File: src/rtl/uart_pkg.sv
// Shared definitions for the UART receive path.
// Holds the receiver state encoding, parity-type constants, the default
// oversampling ratio and the layout of one received-frame FIFO entry.
package uart_pkg;

    localparam int unsigned OVS_DEFAULT = 16;
    localparam int unsigned DATA_W      = 8;
    localparam int unsigned ENTRY_W     = DATA_W + 2;

    localparam logic PAR_EVEN = 1'b0;
    localparam logic PAR_ODD  = 1'b1;

    typedef enum logic [2:0] {
        ST_IDLE   = 3'd0,
        ST_START  = 3'd1,
        ST_DATA   = 3'd2,
        ST_PARITY = 3'd3,
        ST_STOP   = 3'd4,
        ST_BREAK  = 3'd5
    } rx_state_e;

    // One received frame as stored in the FIFO; data occupies the MSBs.
    typedef struct packed {
        logic [DATA_W-1:0] data;
        logic              par_err;
        logic              stop_err;
    } rx_entry_t;

    // Parity bit the transmitter should have sent for this byte.
    function automatic logic parity_expected(input logic [DATA_W-1:0] d,
                                             input logic              typ);
        return (typ == PAR_ODD) ? ~^d : ^d;
    endfunction

endpackage

File: src/rtl/uart_rx_fifo.sv
// Received-frame buffer: synchronous FIFO, DEPTH entries of WIDTH bits.
// DEPTH must be a power of two and at least 2 so pointers wrap naturally.
// Ports:
//   clk, rst        clock, asynchronous active-high reset (empties FIFO)
//   push, push_data write request and payload (ignored when full unless
//                   a pop happens in the same cycle)
//   pop             read request (ignored when empty)
//   pop_data        head entry, zero while empty
//   full, empty     occupancy flags
//   count           occupancy, log2(DEPTH)+1 bits
module uart_rx_fifo #(
    parameter int unsigned WIDTH = 10,
    parameter int unsigned DEPTH = 4
) (
    input  logic                     clk,
    input  logic                     rst,
    input  logic                     push,
    input  logic [WIDTH-1:0]         push_data,
    input  logic                     pop,
    output logic [WIDTH-1:0]         pop_data,
    output logic                     full,
    output logic                     empty,
    output logic [$clog2(DEPTH):0]   count
);

    localparam int unsigned PTR_W = $clog2(DEPTH);
    localparam int unsigned CNT_W = PTR_W + 1;

    logic [WIDTH-1:0] mem [DEPTH];
    logic [PTR_W-1:0] wr_ptr;
    logic [PTR_W-1:0] rd_ptr;
    logic [CNT_W-1:0] cnt;
    logic             do_push;
    logic             do_pop;

    assign empty    = (cnt == '0);
    assign full     = (cnt == CNT_W'(DEPTH));
    assign count    = cnt;
    assign do_pop   = pop & ~empty;
    // A full FIFO still takes a push when the head leaves in the same cycle.
    assign do_push  = push & (~full | do_pop);
    assign pop_data = empty ? '0 : mem[rd_ptr];

    // Storage array; contents are qualified by cnt so no reset is needed.
    always_ff @(posedge clk) begin
        if (do_push) begin
            mem[wr_ptr] <= push_data;
        end
    end

    // Pointers and occupancy.
    always_ff @(posedge clk or posedge rst) begin
        if (rst) begin
            wr_ptr <= '0;
            rd_ptr <= '0;
            cnt    <= '0;
        end else begin
            if (do_push) begin
                wr_ptr <= wr_ptr + PTR_W'(1);
            end
            if (do_pop) begin
                rd_ptr <= rd_ptr + PTR_W'(1);
            end
            case ({do_push, do_pop})
                2'b10:   cnt <= cnt + CNT_W'(1);
                2'b01:   cnt <= cnt - CNT_W'(1);
                default: cnt <= cnt;
            endcase
        end
    end

endmodule

File: src/rtl/uart_rx_ctrl.sv
// UART receiver with oversampled bit recovery, optional parity check,
// break detection and a small received-frame FIFO.
// Ports:
//   clk, rst       clock, asynchronous active-high reset
//   baud_tick      one-clk pulse at OVS x baud rate
//   rx_in          asynchronous serial line, idle high
//   par_en/par_typ parity present / odd(1) or even(0), latched per frame
//   rd_ready       consumer accepts the head entry
//   rd_valid       FIFO non-empty
//   rd_data        head data byte
//   rd_par_err     head parity mismatch (0 when frame had no parity)
//   rd_stop_err    head stop bit sampled low
//   overrun        one-clk pulse when a completed frame is dropped
//   busy           receiver outside IDLE
module uart_rx_ctrl
    import uart_pkg::*;
#(
    parameter int unsigned OVS        = OVS_DEFAULT,
    parameter int unsigned FIFO_DEPTH = 4
) (
    input  logic              clk,
    input  logic              rst,
    input  logic              baud_tick,
    input  logic              rx_in,
    input  logic              par_en,
    input  logic              par_typ,
    input  logic              rd_ready,
    output logic              rd_valid,
    output logic [DATA_W-1:0] rd_data,
    output logic              rd_par_err,
    output logic              rd_stop_err,
    output logic              overrun,
    output logic              busy
);

    localparam int unsigned CNT_W  = $clog2(OVS);
    localparam int unsigned FCNT_W = $clog2(FIFO_DEPTH) + 1;
    localparam logic [CNT_W-1:0] MID_CNT  = CNT_W'(OVS / 2 - 1);
    localparam logic [CNT_W-1:0] LAST_CNT = CNT_W'(OVS - 1);

    rx_state_e          state;
    logic               rx_meta;
    logic               rx_sync;
    logic [1:0]         sync_fill;
    logic               armed;
    logic [CNT_W-1:0]   tick_cnt;
    logic [2:0]         bit_idx;
    logic [DATA_W-1:0]  shreg;
    logic               par_en_q;
    logic               par_typ_q;
    logic               par_err_q;
    logic               push_q;
    rx_entry_t          push_entry;

    logic               fifo_push;
    logic               fifo_pop;
    logic               fifo_full;
    logic               fifo_empty;
    logic [ENTRY_W-1:0] fifo_head_bits;
    logic [FCNT_W-1:0]  fifo_count;
    rx_entry_t          head;

    // Line synchronizer. armed only rises once the real line has been seen
    // high after reset, so a reset released mid-frame waits for a fresh
    // falling start edge instead of decoding the tail of the old frame.
    always_ff @(posedge clk or posedge rst) begin
        if (rst) begin
            rx_meta   <= 1'b1;
            rx_sync   <= 1'b1;
            sync_fill <= 2'b00;
            armed     <= 1'b0;
        end else begin
            rx_meta   <= rx_in;
            rx_sync   <= rx_meta;
            sync_fill <= {sync_fill[0], 1'b1};
            if (sync_fill[1] && rx_sync) begin
                armed <= 1'b1;
            end
        end
    end

    // Receive FSM; everything except the push strobe advances on baud_tick.
    always_ff @(posedge clk or posedge rst) begin
        if (rst) begin
            state      <= ST_IDLE;
            busy       <= 1'b0;
            tick_cnt   <= '0;
            bit_idx    <= '0;
            shreg      <= '0;
            par_en_q   <= 1'b0;
            par_typ_q  <= PAR_EVEN;
            par_err_q  <= 1'b0;
            push_q     <= 1'b0;
            push_entry <= '0;
        end else begin
            push_q <= 1'b0;
            if (baud_tick) begin
                case (state)
                    ST_IDLE: begin
                        if (!rx_sync && armed) begin
                            state     <= ST_START;
                            busy      <= 1'b1;
                            tick_cnt  <= '0;
                            par_en_q  <= par_en;
                            par_typ_q <= par_typ;
                            par_err_q <= 1'b0;
                        end
                    end
                    // Confirm the start bit at its midpoint.
                    ST_START: begin
                        if (tick_cnt == MID_CNT) begin
                            tick_cnt <= '0;
                            if (!rx_sync) begin
                                state   <= ST_DATA;
                                bit_idx <= '0;
                            end else begin
                                state <= ST_IDLE;
                                busy  <= 1'b0;
                            end
                        end else begin
                            tick_cnt <= tick_cnt + CNT_W'(1);
                        end
                    end
                    ST_DATA: begin
                        if (tick_cnt == LAST_CNT) begin
                            tick_cnt       <= '0;
                            shreg[bit_idx] <= rx_sync;
                            bit_idx        <= bit_idx + 3'd1;
                            if (bit_idx == 3'd7) begin
                                state <= par_en_q ? ST_PARITY : ST_STOP;
                            end
                        end else begin
                            tick_cnt <= tick_cnt + CNT_W'(1);
                        end
                    end
                    ST_PARITY: begin
                        if (tick_cnt == LAST_CNT) begin
                            tick_cnt  <= '0;
                            par_err_q <= rx_sync ^ parity_expected(shreg, par_typ_q);
                            state     <= ST_STOP;
                        end else begin
                            tick_cnt <= tick_cnt + CNT_W'(1);
                        end
                    end
                    // A low stop bit still delivers the frame, then parks
                    // in BREAK until the line returns high.
                    ST_STOP: begin
                        if (tick_cnt == LAST_CNT) begin
                            tick_cnt   <= '0;
                            push_q     <= 1'b1;
                            push_entry <= '{data: shreg, par_err: par_err_q,
                                            stop_err: ~rx_sync};
                            if (rx_sync) begin
                                state <= ST_IDLE;
                                busy  <= 1'b0;
                            end else begin
                                state <= ST_BREAK;
                            end
                        end else begin
                            tick_cnt <= tick_cnt + CNT_W'(1);
                        end
                    end
                    ST_BREAK: begin
                        if (rx_sync) begin
                            state <= ST_IDLE;
                            busy  <= 1'b0;
                        end
                    end
                    default: begin
                        state <= ST_IDLE;
                        busy  <= 1'b0;
                    end
                endcase
            end
        end
    end

    assign fifo_pop  = rd_ready & ~fifo_empty;
    assign fifo_push = push_q & (~fifo_full | fifo_pop);

    // Dropped frame: full FIFO with no room freed in the push cycle.
    always_ff @(posedge clk or posedge rst) begin
        if (rst) begin
            overrun <= 1'b0;
        end else begin
            overrun <= push_q & fifo_full & ~fifo_pop;
        end
    end

    uart_rx_fifo #(
        .WIDTH (ENTRY_W),
        .DEPTH (FIFO_DEPTH)
    ) u_fifo (
        .clk       (clk),
        .rst       (rst),
        .push      (fifo_push),
        .push_data (push_entry),
        .pop       (fifo_pop),
        .pop_data  (fifo_head_bits),
        .full      (fifo_full),
        .empty     (fifo_empty),
        .count     (fifo_count)
    );

    assign head        = fifo_head_bits;
    assign rd_valid    = (fifo_count != '0);
    assign rd_data     = head.data;
    assign rd_par_err  = head.par_err;
    assign rd_stop_err = head.stop_err;

endmodule
File: config.mk
export PLATFORM = ihp-sg13g2
export DESIGN_NAME = uart_rx_ctrl
export DESIGN_NICKNAME = d
export VERILOG_FILES = /design/src/rtl/uart_pkg.sv /design/src/rtl/uart_rx_fifo.sv /design/src/rtl/uart_rx_ctrl.sv
export SDC_FILE = /design/constraint.sdc
export NUM_CORES = 1
export LEC_CHECK = 0
export BUFFER_PORTS_ARGS = -buffer_cell sg13g2_buf_2
export CAP_MARGIN = 25
export CORE_MARGIN = 24
export CORE_UTILIZATION = 50
export CTS_BUF_LIST = sg13g2_buf_2 sg13g2_buf_4 sg13g2_buf_8
export DETAILED_ROUTE_END_ITERATION = 12
export GPL_ROUTABILITY_DRIVEN = 0
export PLACE_DENSITY = 0.7
export SYNTH_ARGS = -nofsm -noshare
export SYNTH_HDL_FRONTEND = slang
export SYNTH_SLANG_ARGS = --single-unit
File: constraint.sdc
create_clock -name clk -period 3.65 [get_ports clk]
set_input_delay 0.73 -clock clk [delete_from_list [all_inputs] [get_ports clk]]
set_output_delay 0.73 -clock clk [all_outputs]
set_load 0.02 [all_outputs]
# --- After elaboration in Yosys (flattened, before gate mapping) ---
# Memory sizes are Yosys's and may differ from the RTL's.
# Cells that the tools add are included.
classes:
  bitwise_logic: 14
  eq_ne: 19
  add_sub_neg: 6
  muxes: 38
  n_reduce_logical: 23
  order_cmp: 2
op_table:
  columns: ["cell", "count"]
  rows:
  - ["two-way mux 3 bit", 12]
  - ["one-hot mux 3 bit (6 select lines)", 1]
  - ["!= test 2 bit, second input constant", 8]
  - ["two-way mux 1 bit", 13]
  - ["equality test 3 bit, second input constant", 4]
  - ["two-way mux 4 bit", 3]
  - ["one-hot mux 3 bit (2 select lines)", 2]
  - ["one-hot mux 4 bit (3 select lines)", 1]
  - ["AND reduction 3 bit", 4]
  - ["two-way mux 10 bit", 1]
  - ["AND reduction 5 bit", 2]
  - ["bitwise mux 8 bit", 1]
  - ["AND reduction 8 bit", 1]
  - ["XNOR reduction 8 bit", 1]
  - ["parity 8 bit", 1]
  - ["adder 3 x 1 -> 3 bit, second input constant", 2]
  - ["bitwise AND 1 bit", 6]
  - ["equality test 3 x 2 -> 1 bit, second input constant", 2]
  - ["zero test 3 bit", 2]
  - ["nonzero test 2 bit", 3]
  - ["nonzero test 3 bit", 2]
  - ["NOT 1 bit", 5]
  - ["one-hot mux 1 bit (5 select lines)", 1]
  - ["adder 2 x 1 -> 2 bit, second input constant", 2]
  - ["19 further kinds", 22]
word_totals:
  mem_count: 1
  input_bits: 7
  reg_bits: 46
  out_inout_bits: 13
  ram_bits: 40
  elab_cells: 123
mem_list:
  columns: ["name", "depth", "word_bits", "rd", "rd_ports_with_merged_regs", "write_ports", "line_no", "source"]
  rows:
  - ["u_fifo.mem", 4, 10, 1, 0, 1, "uart_rx_fifo.sv:29", "logic [WIDTH-1:0] mem [DEPTH];"]

# --- Longest topological paths before layout ---
# Gate-level depths: netlist of run 1.
depth:
  depth_word: 8
  depth_mapped: 7
  mapped_depth_nobuf: 5

# --- Hierarchy ---
# From an unflattened synthesis of run 1, not the netlist that was laid out.
hier_totals:
  hier_cells: 344
  hier_area_um2: 7613.1
by_module_without_submodules:
  columns: ["module", "n_inst", "cells_per_inst", "area_each_um2", "seq_area_each_um2"]
  rows:
  - ["uart_rx_fifo", 1, 157, 4057.0, 2302.5]
  - ["uart_rx_ctrl", 1, 187, 3556.1, 1910.6]

# --- Worst setup path after synthesis of run 1 ---
# OpenSTA, ideal clock, no wires.
synth_path:
  path_kind: "register -> output"
  startpoint: "reg u_fifo.rd_ptr[0]"
  endpoint: "out rd_data[1]"
  path_stages_with_launch: 5
  path_slack_ns: 2.046
  t_arrival_ns: 0.874
  t_required_ns: 2.920
  n_path_buf: 2
  path_cell_list: "dfrbpq_1 -> buf_1 -> buf_2 -> mux4_1 -> nor2b_1"
synth_via:
  elab_chain_cells: 2
synth_rtl:
  columns: ["element", "line_no", "source"]
  rows:
  - ["from (decl)", "uart_rx_fifo.sv:31", "logic [PTR_W-1:0] rd_ptr;"]
  - ["from (signal assigned)", "uart_rx_fifo.sv:62", "rd_ptr <= rd_ptr + PTR_W'(1);"]
  - ["memory (4 x 10 bit)", null, null]
  - ["two-way mux 10 bit", "uart_rx_fifo.sv:42", "assign pop_data = empty ? '0 : mem[rd_ptr];"]
  - ["to (decl)", "uart_rx_ctrl.sv:29", "output logic [DATA_W-1:0] rd_data,"]
# Every way passes these cells.

# --- Worst setup path after layout of run 1 ---
layout_path:
  startpoint: "reg u_fifo.rd_ptr[0]"
  endpoint: "out rd_data[4]"
# Same word-level chain as after synthesis.

==> metrics.txt, run 1 <==
status=finished with violations; violated checks=max-fanout violations; Die H=roughly 170 um; Hold WC Path Type=flip-flop to flip-flop; initial antenna violation count=0; Root Driver=buf_4; synthesized flop and latch total=86; Slew Limit Fails=0; clock sinks=86; Syn Inst Count=345; CP max FO=7; total power draw=2.40 mW; H-tree depth=4; hold slack=0.195 ns; I/O pin cnt=20; worst-margin pin slew=between 0.3 and 0.4 ns; first-pass GRT wire length=17700 um; Initial Util=0.525; pins over their fanout limit=1; largest net degree at the start of global routing=17; Seq/Total Area, Yosys=0.559; Setup Skew=0.00451 ns; CTS Buf Count=17; cts hold-fix bufs=0; Setup TNS=0 ns; CTS tree=built; Data arrival, critical path=1.51 ns; Finished Layout Cells=436; fraction of layout cells with a size suffix above 1=0.0986; critical path required time=2.92 ns; fmax=about 0.45 GHz; grt ovf=0; pwr dens=285 mW/mm^2; Synth Warn #=1; Rows=31; GRT Total Usage=0.0532; n_diodes=0; mapped cell area=about 0.0075 mm^2; DR WL Metal3=about 4600 um; clk buf depth=2; post-route ant nets=0; Startpoint Class=flip-flop; Worst setup EP type=output port; Worst-path clk slew=0.04 ns; Layout Nets=435; Netlist cell types=34; worst IR drop on VDD=4200 uV; tap cells=0; die area=0.0292 mm^2; worst skew pair latency=0.34 ns; fill count=between 700 and 800; total wire length=10600 um; post-CTS setup buffers=0; ratio of final minimum period to clock period=0.614; vias per cell=6.08; Residual DRC=0; DR iter-0 viols=approximately 170; 1st-pass router iterations=4; via count=2651; Metal2 Routed Length=5710 um; static leakage=417 nW; Metal4 WL post-DR=about 260 um; Horiz. Die Dim=171 um; Slew headroom=0.852; Fin. Hold Viols=0; post-DP HPWL=7970 um; Max-Cap Viols=0; # setup viols final=0; placed insts=409; Port Buf Inserts=19; RSZ-0062 raised after global routing=false; PostCTS Resize Cnt=0; path type of the worst setup path=flip-flop to output port; wire per inst=24.4 um; syn_area_per_cell=approximately 22 um^2; vias in the first global route=between 2000 and 3000; clock period minus worst slack=between 2 and 2.5 ns; P&R area growth vs syn=11.7%; CORE AREA=0.0143 mm^2
report_power, final:
part / switching, mW / internal, mW
clock network: 0.243 / 0.339
registers: 0.0526 / 1.36
logic: 0.188 / 0.212
stage by stage:
| stage | util | cell area, um^2 | setup slack (ns) |
|---|---|---|---|
| final | 0.587 | 8410 | 1.41 |
| after global routing | 0.587 | 8410 | 1.32 |
| after CTS | 0.587 | 8410 | 1.39 |
| after detailed placement | 0.555 | 7970 | 1.73 |
| after global placement | 0.555 | 7970 | 1.71 |
| after floorplan | - | 7820 | 1.91 |
cell type report:
cell class	count	area [um^2]	share of cell area
Sequential cell	86	4210	0.501
Multi-Input combinational cell	228	3050	0.362
Clock buffer	17	392	0.0466
Timing Repair Buffer	44	354	0.0421
Tie cell	41	298	0.0354
Clock inverter	10	54.4	0.00647
Inverter	10	54.4	0.00647
registers in the layout, indices dropped and copies added, names as in the netlist:
| register | flops |
|---|---|
| par_err_q | 1 |
| par_typ_q | 1 |
| u_fifo.rd_ptr | 2 |
| state | 3 |
| shreg | 8 |
| rx_meta | 1 |
| bit_idx | 3 |
| rx_sync | 1 |
| armed | 1 |
| push_entry | 10 |
| push_q | 1 |
| overrun | 1 |
| sync_fill | 2 |
| par_en_q | 1 |
| busy | 1 |
| u_fifo.wr_ptr | 2 |
| u_fifo.mem | 40 |
| tick_cnt | 4 |
| u_fifo.count | 3 |
cells in the mapped netlist:
cell type | count | area (um^2)
a21o_1 | 3 | 38.1
a21oi_1 | 14 | 127
a221oi_1 | 2 | 29.0
a22oi_1 | 3 | 32.5
and2_1 | 2 | 18.1
and2_2 | 1 | 10.9
and3_1 | 2 | 25.4
and3_2 | 1 | 12.7
buf_1 | 9 | 65.3
buf_2 | 6 | 54.4
buf_4 | 3 | 43.5
buf_8 | 2 | 47.2
dfrbpq_1 | 86 | 4210
inv_1 | 10 | 54.4
mux2_1 | 61 | 1110
mux4_1 | 10 | 381
nand2_1 | 14 | 102
nand2b_1 | 4 | 36.3
nand2b_2 | 1 | 14.5
nand3_1 | 10 | 90.7
nand3b_1 | 7 | 88.9
nand4_1 | 6 | 65.3
nor2_1 | 13 | 94.3
nor2_2 | 2 | 21.8
nor2b_1 | 18 | 163
nor3_1 | 8 | 72.6
nor3_2 | 2 | 32.7
nor4_1 | 3 | 32.7
o21ai_1 | 21 | 191
or2_1 | 5 | 45.4
or3_1 | 1 | 12.7
tiehi | 1 | 7.26
xnor2_1 | 13 | 189
xor2_1 | 1 | 14.5
per-layer routing:
metal / global-route usage / part of all wire
Metal5: 0 / 0
Metal2: 0.136 / 0.54
Metal4: 0 / 0.025
Metal3: 0.0830 / 0.44
critical path, stage by stage (launching register included):
cell	delay [ns]
dfrbpq_1	0.31
buf_1	0.36
mux4_1	0.32
nor2b_1	0.08
buf_2	0.10
path summary, 6_finish.rpt:
path | depth (start not counted) | startpoint | slack (ns) | to
setup / recovery | 4 | u_fifo.rd_ptr[0] | 1.41 | rd_data[4]
hold / removal | 0 | sync_fill[0] | 0.19 | sync_fill[1]
setup reg to reg | 7 | u_fifo.count[1] | 2.16 | u_fifo.mem[2][4]
hold reg to reg | 0 | sync_fill[0] | 0.19 | sync_fill[1]
max in group asynchronous | 5 | rst | 2.16 | bit_idx[2]
min in group asynchronous | 2 | rst | 0.71 | state[1]
placed cells by master, fill, tap and decap left out, types with 2 or more instances in the layout:
cell type / synthesis / final
dfrbpq_1: 86 / 86
mux2_1: 61 / 61
tiehi: 1 / 41
buf_1: 9 / 25
o21ai_1: 21 / 21
inv_1: 10 / 20
buf_2: 6 / 19
nor2b_1: 18 / 18
buf_8: 2 / 16
nand2_1: 14 / 14
a21oi_1: 14 / 14
nor2_1: 13 / 13
xnor2_1: 13 / 13
nand3_1: 10 / 10
mux4_1: 10 / 10
nor3_1: 8 / 8
nand3b_1: 7 / 7
nand4_1: 6 / 6
or2_1: 5 / 5
nand2b_1: 4 / 4
a21o_1: 3 / 3
nor4_1: 3 / 3
a22oi_1: 3 / 3
nor2_2: 2 / 2
a221oi_1: 2 / 2
and2_1: 2 / 2
and3_1: 2 / 2
nor3_2: 2 / 2
logic make-up (layout without fill, tap and decap cells):
kind of cell	after synthesis	after routing	synth area share
DFF	86	86	0.559
and+or+nand+nor	100	100	0.125
other	1	41	0.000963
muxes	71	71	0.197
buffers and inverters	30	81	0.0352
AOI/OAI and AO/OA	43	43	0.0554
xor gates and xnor gates	14	14	0.0270
Power figures use the tool's default switching activity.
==> run 2: changes to the inputs <==
Settings changed: ABC_AREA from default to 1, PLACE_DENSITY 0.7 to 0.72.
Clock period 3.65 ns to 2.05 ns, I/O delays scaled along.
==> metrics.txt, run 2 <==
status=finished with violations; violated checks=max-fanout violations; post-CTS setup buffers=0 (unchanged); crit path cell chain=nor2_2 > nand2b_1 > inv_1 > buf_1 > a21oi_1 > buf_2; worst-case reg-to-reg path depth=8 (+1); Initial Util=0.526 (+0.000972); 1st-pass router iterations=4 (unchanged); worst skew pair latency=0.34 ns (about the same); static leakage=401 nW (-3.9%); max FFs per register=40 (unchanged); commonest non-fill, non-tap cells in the layout=95 x nand2_1, 86 x dfrbpq_1, 79 x o21ai_1, 60 x inv_1, 41 x tiehi; Layout Nets=578 (+33%); RSZ-0062 raised after global routing=false; Seq/Total Area, Yosys=0.556 (-0.00322); Horiz. Die Dim=171 um (+0.21%); top cell type's share of synthesized area=0.556 (-0.00322); mapped cell area=0.00758 mm^2 (+0.58%); Post-synth top cells=95 x nand2_1, 86 x dfrbpq_1, 79 x o21ai_1; clk buf depth=2 (unchanged); n_diodes=0 (unchanged); I/O pin cnt=20 (unchanged); CTS tree=built; CTS Buf Count=17 (unchanged); Synth Warn #=1 (unchanged); initial antenna violation count=0 (unchanged); Die H=171 um (+0.21%); count leader, synth=nand2_1; grt ovf=0 (unchanged); worst IR drop on VDD=6730 uV (+60%); Rows=31 (unchanged); dominant cells by area after synthesis=dfrbpq_1 56%, o21ai_1 9.5%, nand2_1 9.1%, a21oi_1 3.7%, inv_1 3.6%; FF-to-FF setup slack=0.73 ns (-1.43 ns); Worst setup EP type=output port; critical path required time=1.64 ns (-1.28 ns); Hold Crit Depth=2 (+2); wire per inst=19.8 um (-19%); H-tree depth=4 (unchanged); total wire length=11400 um (+7.7%); Main synth FF type=dfrbpq_1; syn_area_per_cell=15.8 um^2 (-28%); Startpoint Class=flip-flop; GRT Total Usage=0.0570 (+0.00374); clock period minus worst slack=about 1.7 ns; Max-Cap Viols=0 (unchanged); via count=3202 (+21%); Hold WC Path Type=input port to flip-flop; vias in the first global route=3337 (+21%); Slew headroom=0.873 (+0.0202); max incr delay on CP=0.21 ns (-0.15 ns); fraction of layout cells with a size suffix above 1=0.111 (+0.0119); min-delay src=rx_in; Crit Reg-Reg Startpoint=u_fifo.count[0]; largest area contributor in the synthesized netlist=dfrbpq_1; pwr dens=545 mW/mm^2 (+91%); ratio of final minimum period to clock period=0.836; placed insts=552 (+35%); Root Driver=buf_4; Slew Limit Fails=0 (unchanged); Worst-path clk slew=0.03 ns (about the same); path type of the worst setup path=flip-flop to output port; Netlist cell types=27 (-21%); fmax=0.584 GHz; Setup TNS=0 ns (unchanged); synthesized flop and latch total=86 (unchanged); P&R area growth vs syn=12.9%; Finished Layout Cells=579 (+33%); pins over their fanout limit=1 (unchanged); hold slack=0.180 ns (-0.0153 ns); Residual DRC=0 (unchanged); first-pass GRT wire length=19400 um (+9.9%); clock sinks=86 (unchanged); Fin. Hold Viols=0 (unchanged); Hold EP=rx_meta; Largest regs=u_fifo.mem: 40 flops, push_entry: 10 flops, shreg: 8 flops; Setup Skew=0.0108 ns (+0.00633 ns); Data arrival, critical path=1.30 ns (-0.21 ns); DR iter-0 viols=147 (-11%); crit path max-delay cell type=dfrbpq_1; post-route ant nets=0 (unchanged); Port Buf Inserts=19 (unchanged); largest net degree at the start of global routing=17 (unchanged); Syn Inst Count=481 (+39%); vias per cell=5.53 (-9.0%); Reg-to-Reg End=u_fifo.mem[1][7]; most common cell after layout, fill and taps aside=nand2_1; post-DP HPWL=8590 um (+7.7%); PostCTS Resize Cnt=0 (unchanged); CP max FO=8 (+1); Most flops, register=u_fifo.mem; CORE AREA=0.0144 mm^2 (+0.39%); cts hold-fix bufs=0 (unchanged); worst-margin pin slew=0.319 ns (-0.0508 ns); die area=0.0293 mm^2 (+0.42%); # setup viols final=0 (unchanged); tap cells=0 (unchanged)
## run 2: cells by family (layout without fill, tap and decap cells)
group	Yosys count	in the layout	synth area share
flip-flops	86	86	0.556
buffers and inverters	72	130	0.0620
XOR/XNOR	9	9	0.0172
multiplexers	3	3	0.00718
AO/OA/AOI/OAI	111	111	0.133
other	1	41	0.000958
AND/OR/NAND/NOR	199	199	0.223
## run 2: critical path, delay by kind of cell, from the launching register on
family | cells | cell delay [ns]
AO/OA/AOI/OAI | 1 | 0.09
buffers and inverters | 3 | 0.41
flip-flops | 1 | 0.21
AND/OR/NAND/NOR | 2 | 0.25
## run 2: worst max path at each step
stage	start	to	cells past startpoint
6_report	u_fifo.count[0]	rd_data[0]	6
5_1_grt	u_fifo.rd_ptr[0]	rd_par_err	6
4_1_cts	u_fifo.count[0]	rd_data[1]	6
3_5_place_dp	rd_ready	u_fifo.mem[1][1]	7
3_3_place_gp	rd_ready	u_fifo.mem[0][3]	6
2_1_floorplan	rst	armed	1
## run 2: metal layers
layer	vias up	wire (um)	global-route usage
Metal5	-	0	0
Metal4	0	148	0
Metal3	34	4920	0.0886
Metal2	1395	6360	0.146
Metal1	1773	-	-
## run 2: cell type report
type	count	area, um^2
Fill cell	801	5850
Sequential cell	86	4210
Multi-Input combinational cell	322	2890
Timing Repair Buffer	48	394
Clock buffer	17	392
Inverter	55	316
Tie cell	41	298
Clock inverter	10	54.4
## run 2: where the power goes
part	switching [mW]	internal [mW]	total [mW]
sequential	0.109	2.48	2.59
combinational	0.658	0.373	1.03
clock	0.435	0.604	1.04
total	1.20	3.46	4.66
## run 2: through the flow
step | utilization | setup WS [ns] | power (mW) | cell area, um^2
floorplan | - | 0.629 | 3.33 | 7870
global placement | 0.563 | 0.593 | 3.62 | 8110
detailed placement | 0.563 | 0.545 | 3.65 | 8110
CTS | 0.594 | 0.317 | 4.70 | 8550
global route | 0.594 | 0.193 | 4.91 | 8550
finish | 0.594 | 0.337 | 4.66 | 8550
==> run 3: changes to the inputs <==
Settings changed: ABC_AREA 1 to 0, PLACE_DENSITY 0.72 to 0.7.
Clock period 2.05 ns to 1.7 ns, I/O delays scaled along.
==> metrics.txt, run 3 (same netlist as run 1, synthesis figures left out) <==
H-tree depth=4 (unchanged); Layout Nets=441 (-24%); path type of the worst setup path=flip-flop to output port; RSZ-0062 raised after global routing=false; CP max FO=8 (unchanged); crit path cell chain=nor3_1 > buf_1 > buf_1 > nor2b_1 > buf_2; Largest regs=u_fifo.mem: 40 flops, push_entry: 10 flops, shreg: 8 flops; fill count=746 (-6.9%); first-pass GRT wire length=17900 um (-8.0%); pins over their fanout limit=1 (unchanged); critical path required time=1.36 ns (-0.28 ns); max FFs per register=40 (unchanged); most common cell after layout, fill and taps aside=dfrbpq_1; Worst setup EP type=output port; cell mode on critical path=buf_1; Max-Cap Viols=0 (unchanged); fraction of layout cells with a size suffix above 1=0.111 (+0.000324); fmax=0.638 GHz; CTS Buf Count=17 (unchanged); CORE AREA=0.0143 mm^2 (-0.39%); Root Driver=buf_4; finished layout cell area=0.00848 mm^2 (-0.83%); Post-DP Area=0.00804 mm^2 (-0.87%); Data arrival, critical path=1.23 ns (-0.07 ns); GRT Total Usage=0.0538 (-0.00316); Startpoint Class=flip-flop; vias in the first global route=2785 (-17%); largest net degree at the start of global routing=17 (unchanged); Horiz. Die Dim=171 um (-0.21%); status=finished with violations; post-CTS setup buffers=0 (unchanged); Setup Skew=0.00794 ns (-0.00289 ns); via count=2614 (-18%); Worst-path clk slew=0.04 ns (about the same); Fin. Hold Viols=0 (unchanged); clock sinks=86 (unchanged); initial antenna violation count=0 (unchanged); clk buf depth=2 (unchanged); grt ovf=0 (unchanged); P&R area growth vs syn=12.6%; register area=0.00421 mm^2 (unchanged); total wire length=10700 um (-6.3%); total power draw=5.16 mW (+11%); Multi-input gate area=0.00305 mm^2 (+5.6%); # setup viols final=0 (unchanged); clock period minus worst slack=1.57 ns; CTS tree=built; max incr delay on CP=0.24 ns (+0.03 ns); Port Buf Inserts=19 (unchanged); tap cells=0 (unchanged); Slew headroom=0.846 (-0.0271); PostCTS Resize Cnt=0 (unchanged); ratio of final minimum period to clock period=0.923; crit path max-delay cell type=dfrbpq_1; commonest non-fill, non-tap cells in the layout=86 x dfrbpq_1, 61 x mux2_1, 41 x tiehi, 25 x buf_1, 24 x buf_2; worst-margin pin slew=0.387 ns (+0.0678 ns); post-DP HPWL=8000 um (-6.9%); violated checks=max-fanout violations; DR iter-0 viols=167 (+14%); static leakage=409 nW (+2.0%); pwr dens=609 mW/mm^2 (+12%); Hold WC Path Type=input port to flip-flop; die area=0.0292 mm^2 (-0.41%); worst IR drop on VDD=6430 uV (-4.4%); Initial Util=0.525 (-0.000972); wire per inst=24.2 um (+23%); Residual DRC=0 (unchanged); vias per cell=5.91 (+6.9%); post-route ant nets=0 (unchanged); Rows=31 (unchanged); Die H=171 um (-0.21%); I/O pin cnt=20 (unchanged); worst skew pair latency=0.34 ns (about the same); cts hold-fix bufs=0 (unchanged); 1st-pass router iterations=4 (unchanged); Slew Limit Fails=0 (unchanged); Setup TNS=0 ns (unchanged); n_diodes=0 (unchanged); Most flops, register=u_fifo.mem
-- run 3: cell types whose count changed in the layout (fill, tap and decap cells not counted), sizes merged, moves of 6 or more --
cell    before  now
a21oi       31   14
nor2        24   15
mux4         0   10
xnor2        7   13
mux2         3   61
inv         65   20
nor2b        5   18
o21ai       79   21
nand2      102   14
nand2b      24    5
nand3       28   10
-- run 3: worst max-delay path: cells and delay by family, from the launching register on --
kind / cells / cell delay, ns
and+or+nand+nor: 2 / 0.20
DFF: 1 / 0.24
buffers and inverters: 3 / 0.45
-- run 3: path summary, 6_finish.rpt --
| kind | from | to | slack (ns) | depth (start not counted) |
|---|---|---|---|---|
| setup / recovery | u_fifo.count[2] | rd_par_err | 0.13 | 5 |
| hold / removal | rx_in | rx_meta | 0.11 | 2 |
| setup reg to reg | state[1] | state[0] | 0.32 | 6 |
| hold reg to reg | rx_meta | rx_sync | 0.19 | 0 |
| max in group asynchronous | rst | rx_meta | 0.94 | 4 |
| min in group asynchronous | rst | u_fifo.count[2] | 0.35 | 2 |
-- run 3: per-layer routing --
layer,wire length [um],global-route usage,share of wire,vias to the layer above
Metal2,6010,0.139,0.56,1137
Metal1,-,-,-,1444
Metal3,4560,0.0822,0.43,33
Metal5,0,0,0,-
Metal4,150,0,0.014,0
-- run 3: layout make-up --
class,count,area share
Clock buffer,17,0.0462
Clock inverter,10,0.00642
Multi-Input combinational cell,228,0.359
Sequential cell,86,0.497
Timing Repair Buffer,50,0.0498
Tie cell,41,0.0351
Inverter,10,0.00642
-- run 3: power by group --
group	internal [mW]	switching, mW
clock	0.727	0.521
sequential	2.92	0.125
combinational	0.464	0.405
-- run 3: stage by stage --
| step | cells | setup slack, ns | utilization | hold WS (ns) |
|---|---|---|---|---|
| 2_1_floorplan | 385 | 0.349 | - | 0.184 |
| 3_3_place_gp | 415 | 0.329 | 0.560 | 0.184 |
| 3_5_place_dp | 415 | 0.313 | 0.560 | 0.184 |
| 4_1_cts | 442 | 0.108 | 0.591 | 0.0943 |
| 5_1_grt | 442 | 0.0191 | 0.591 | 0.0860 |
| 6_report | 442 | 0.132 | 0.591 | 0.110 |
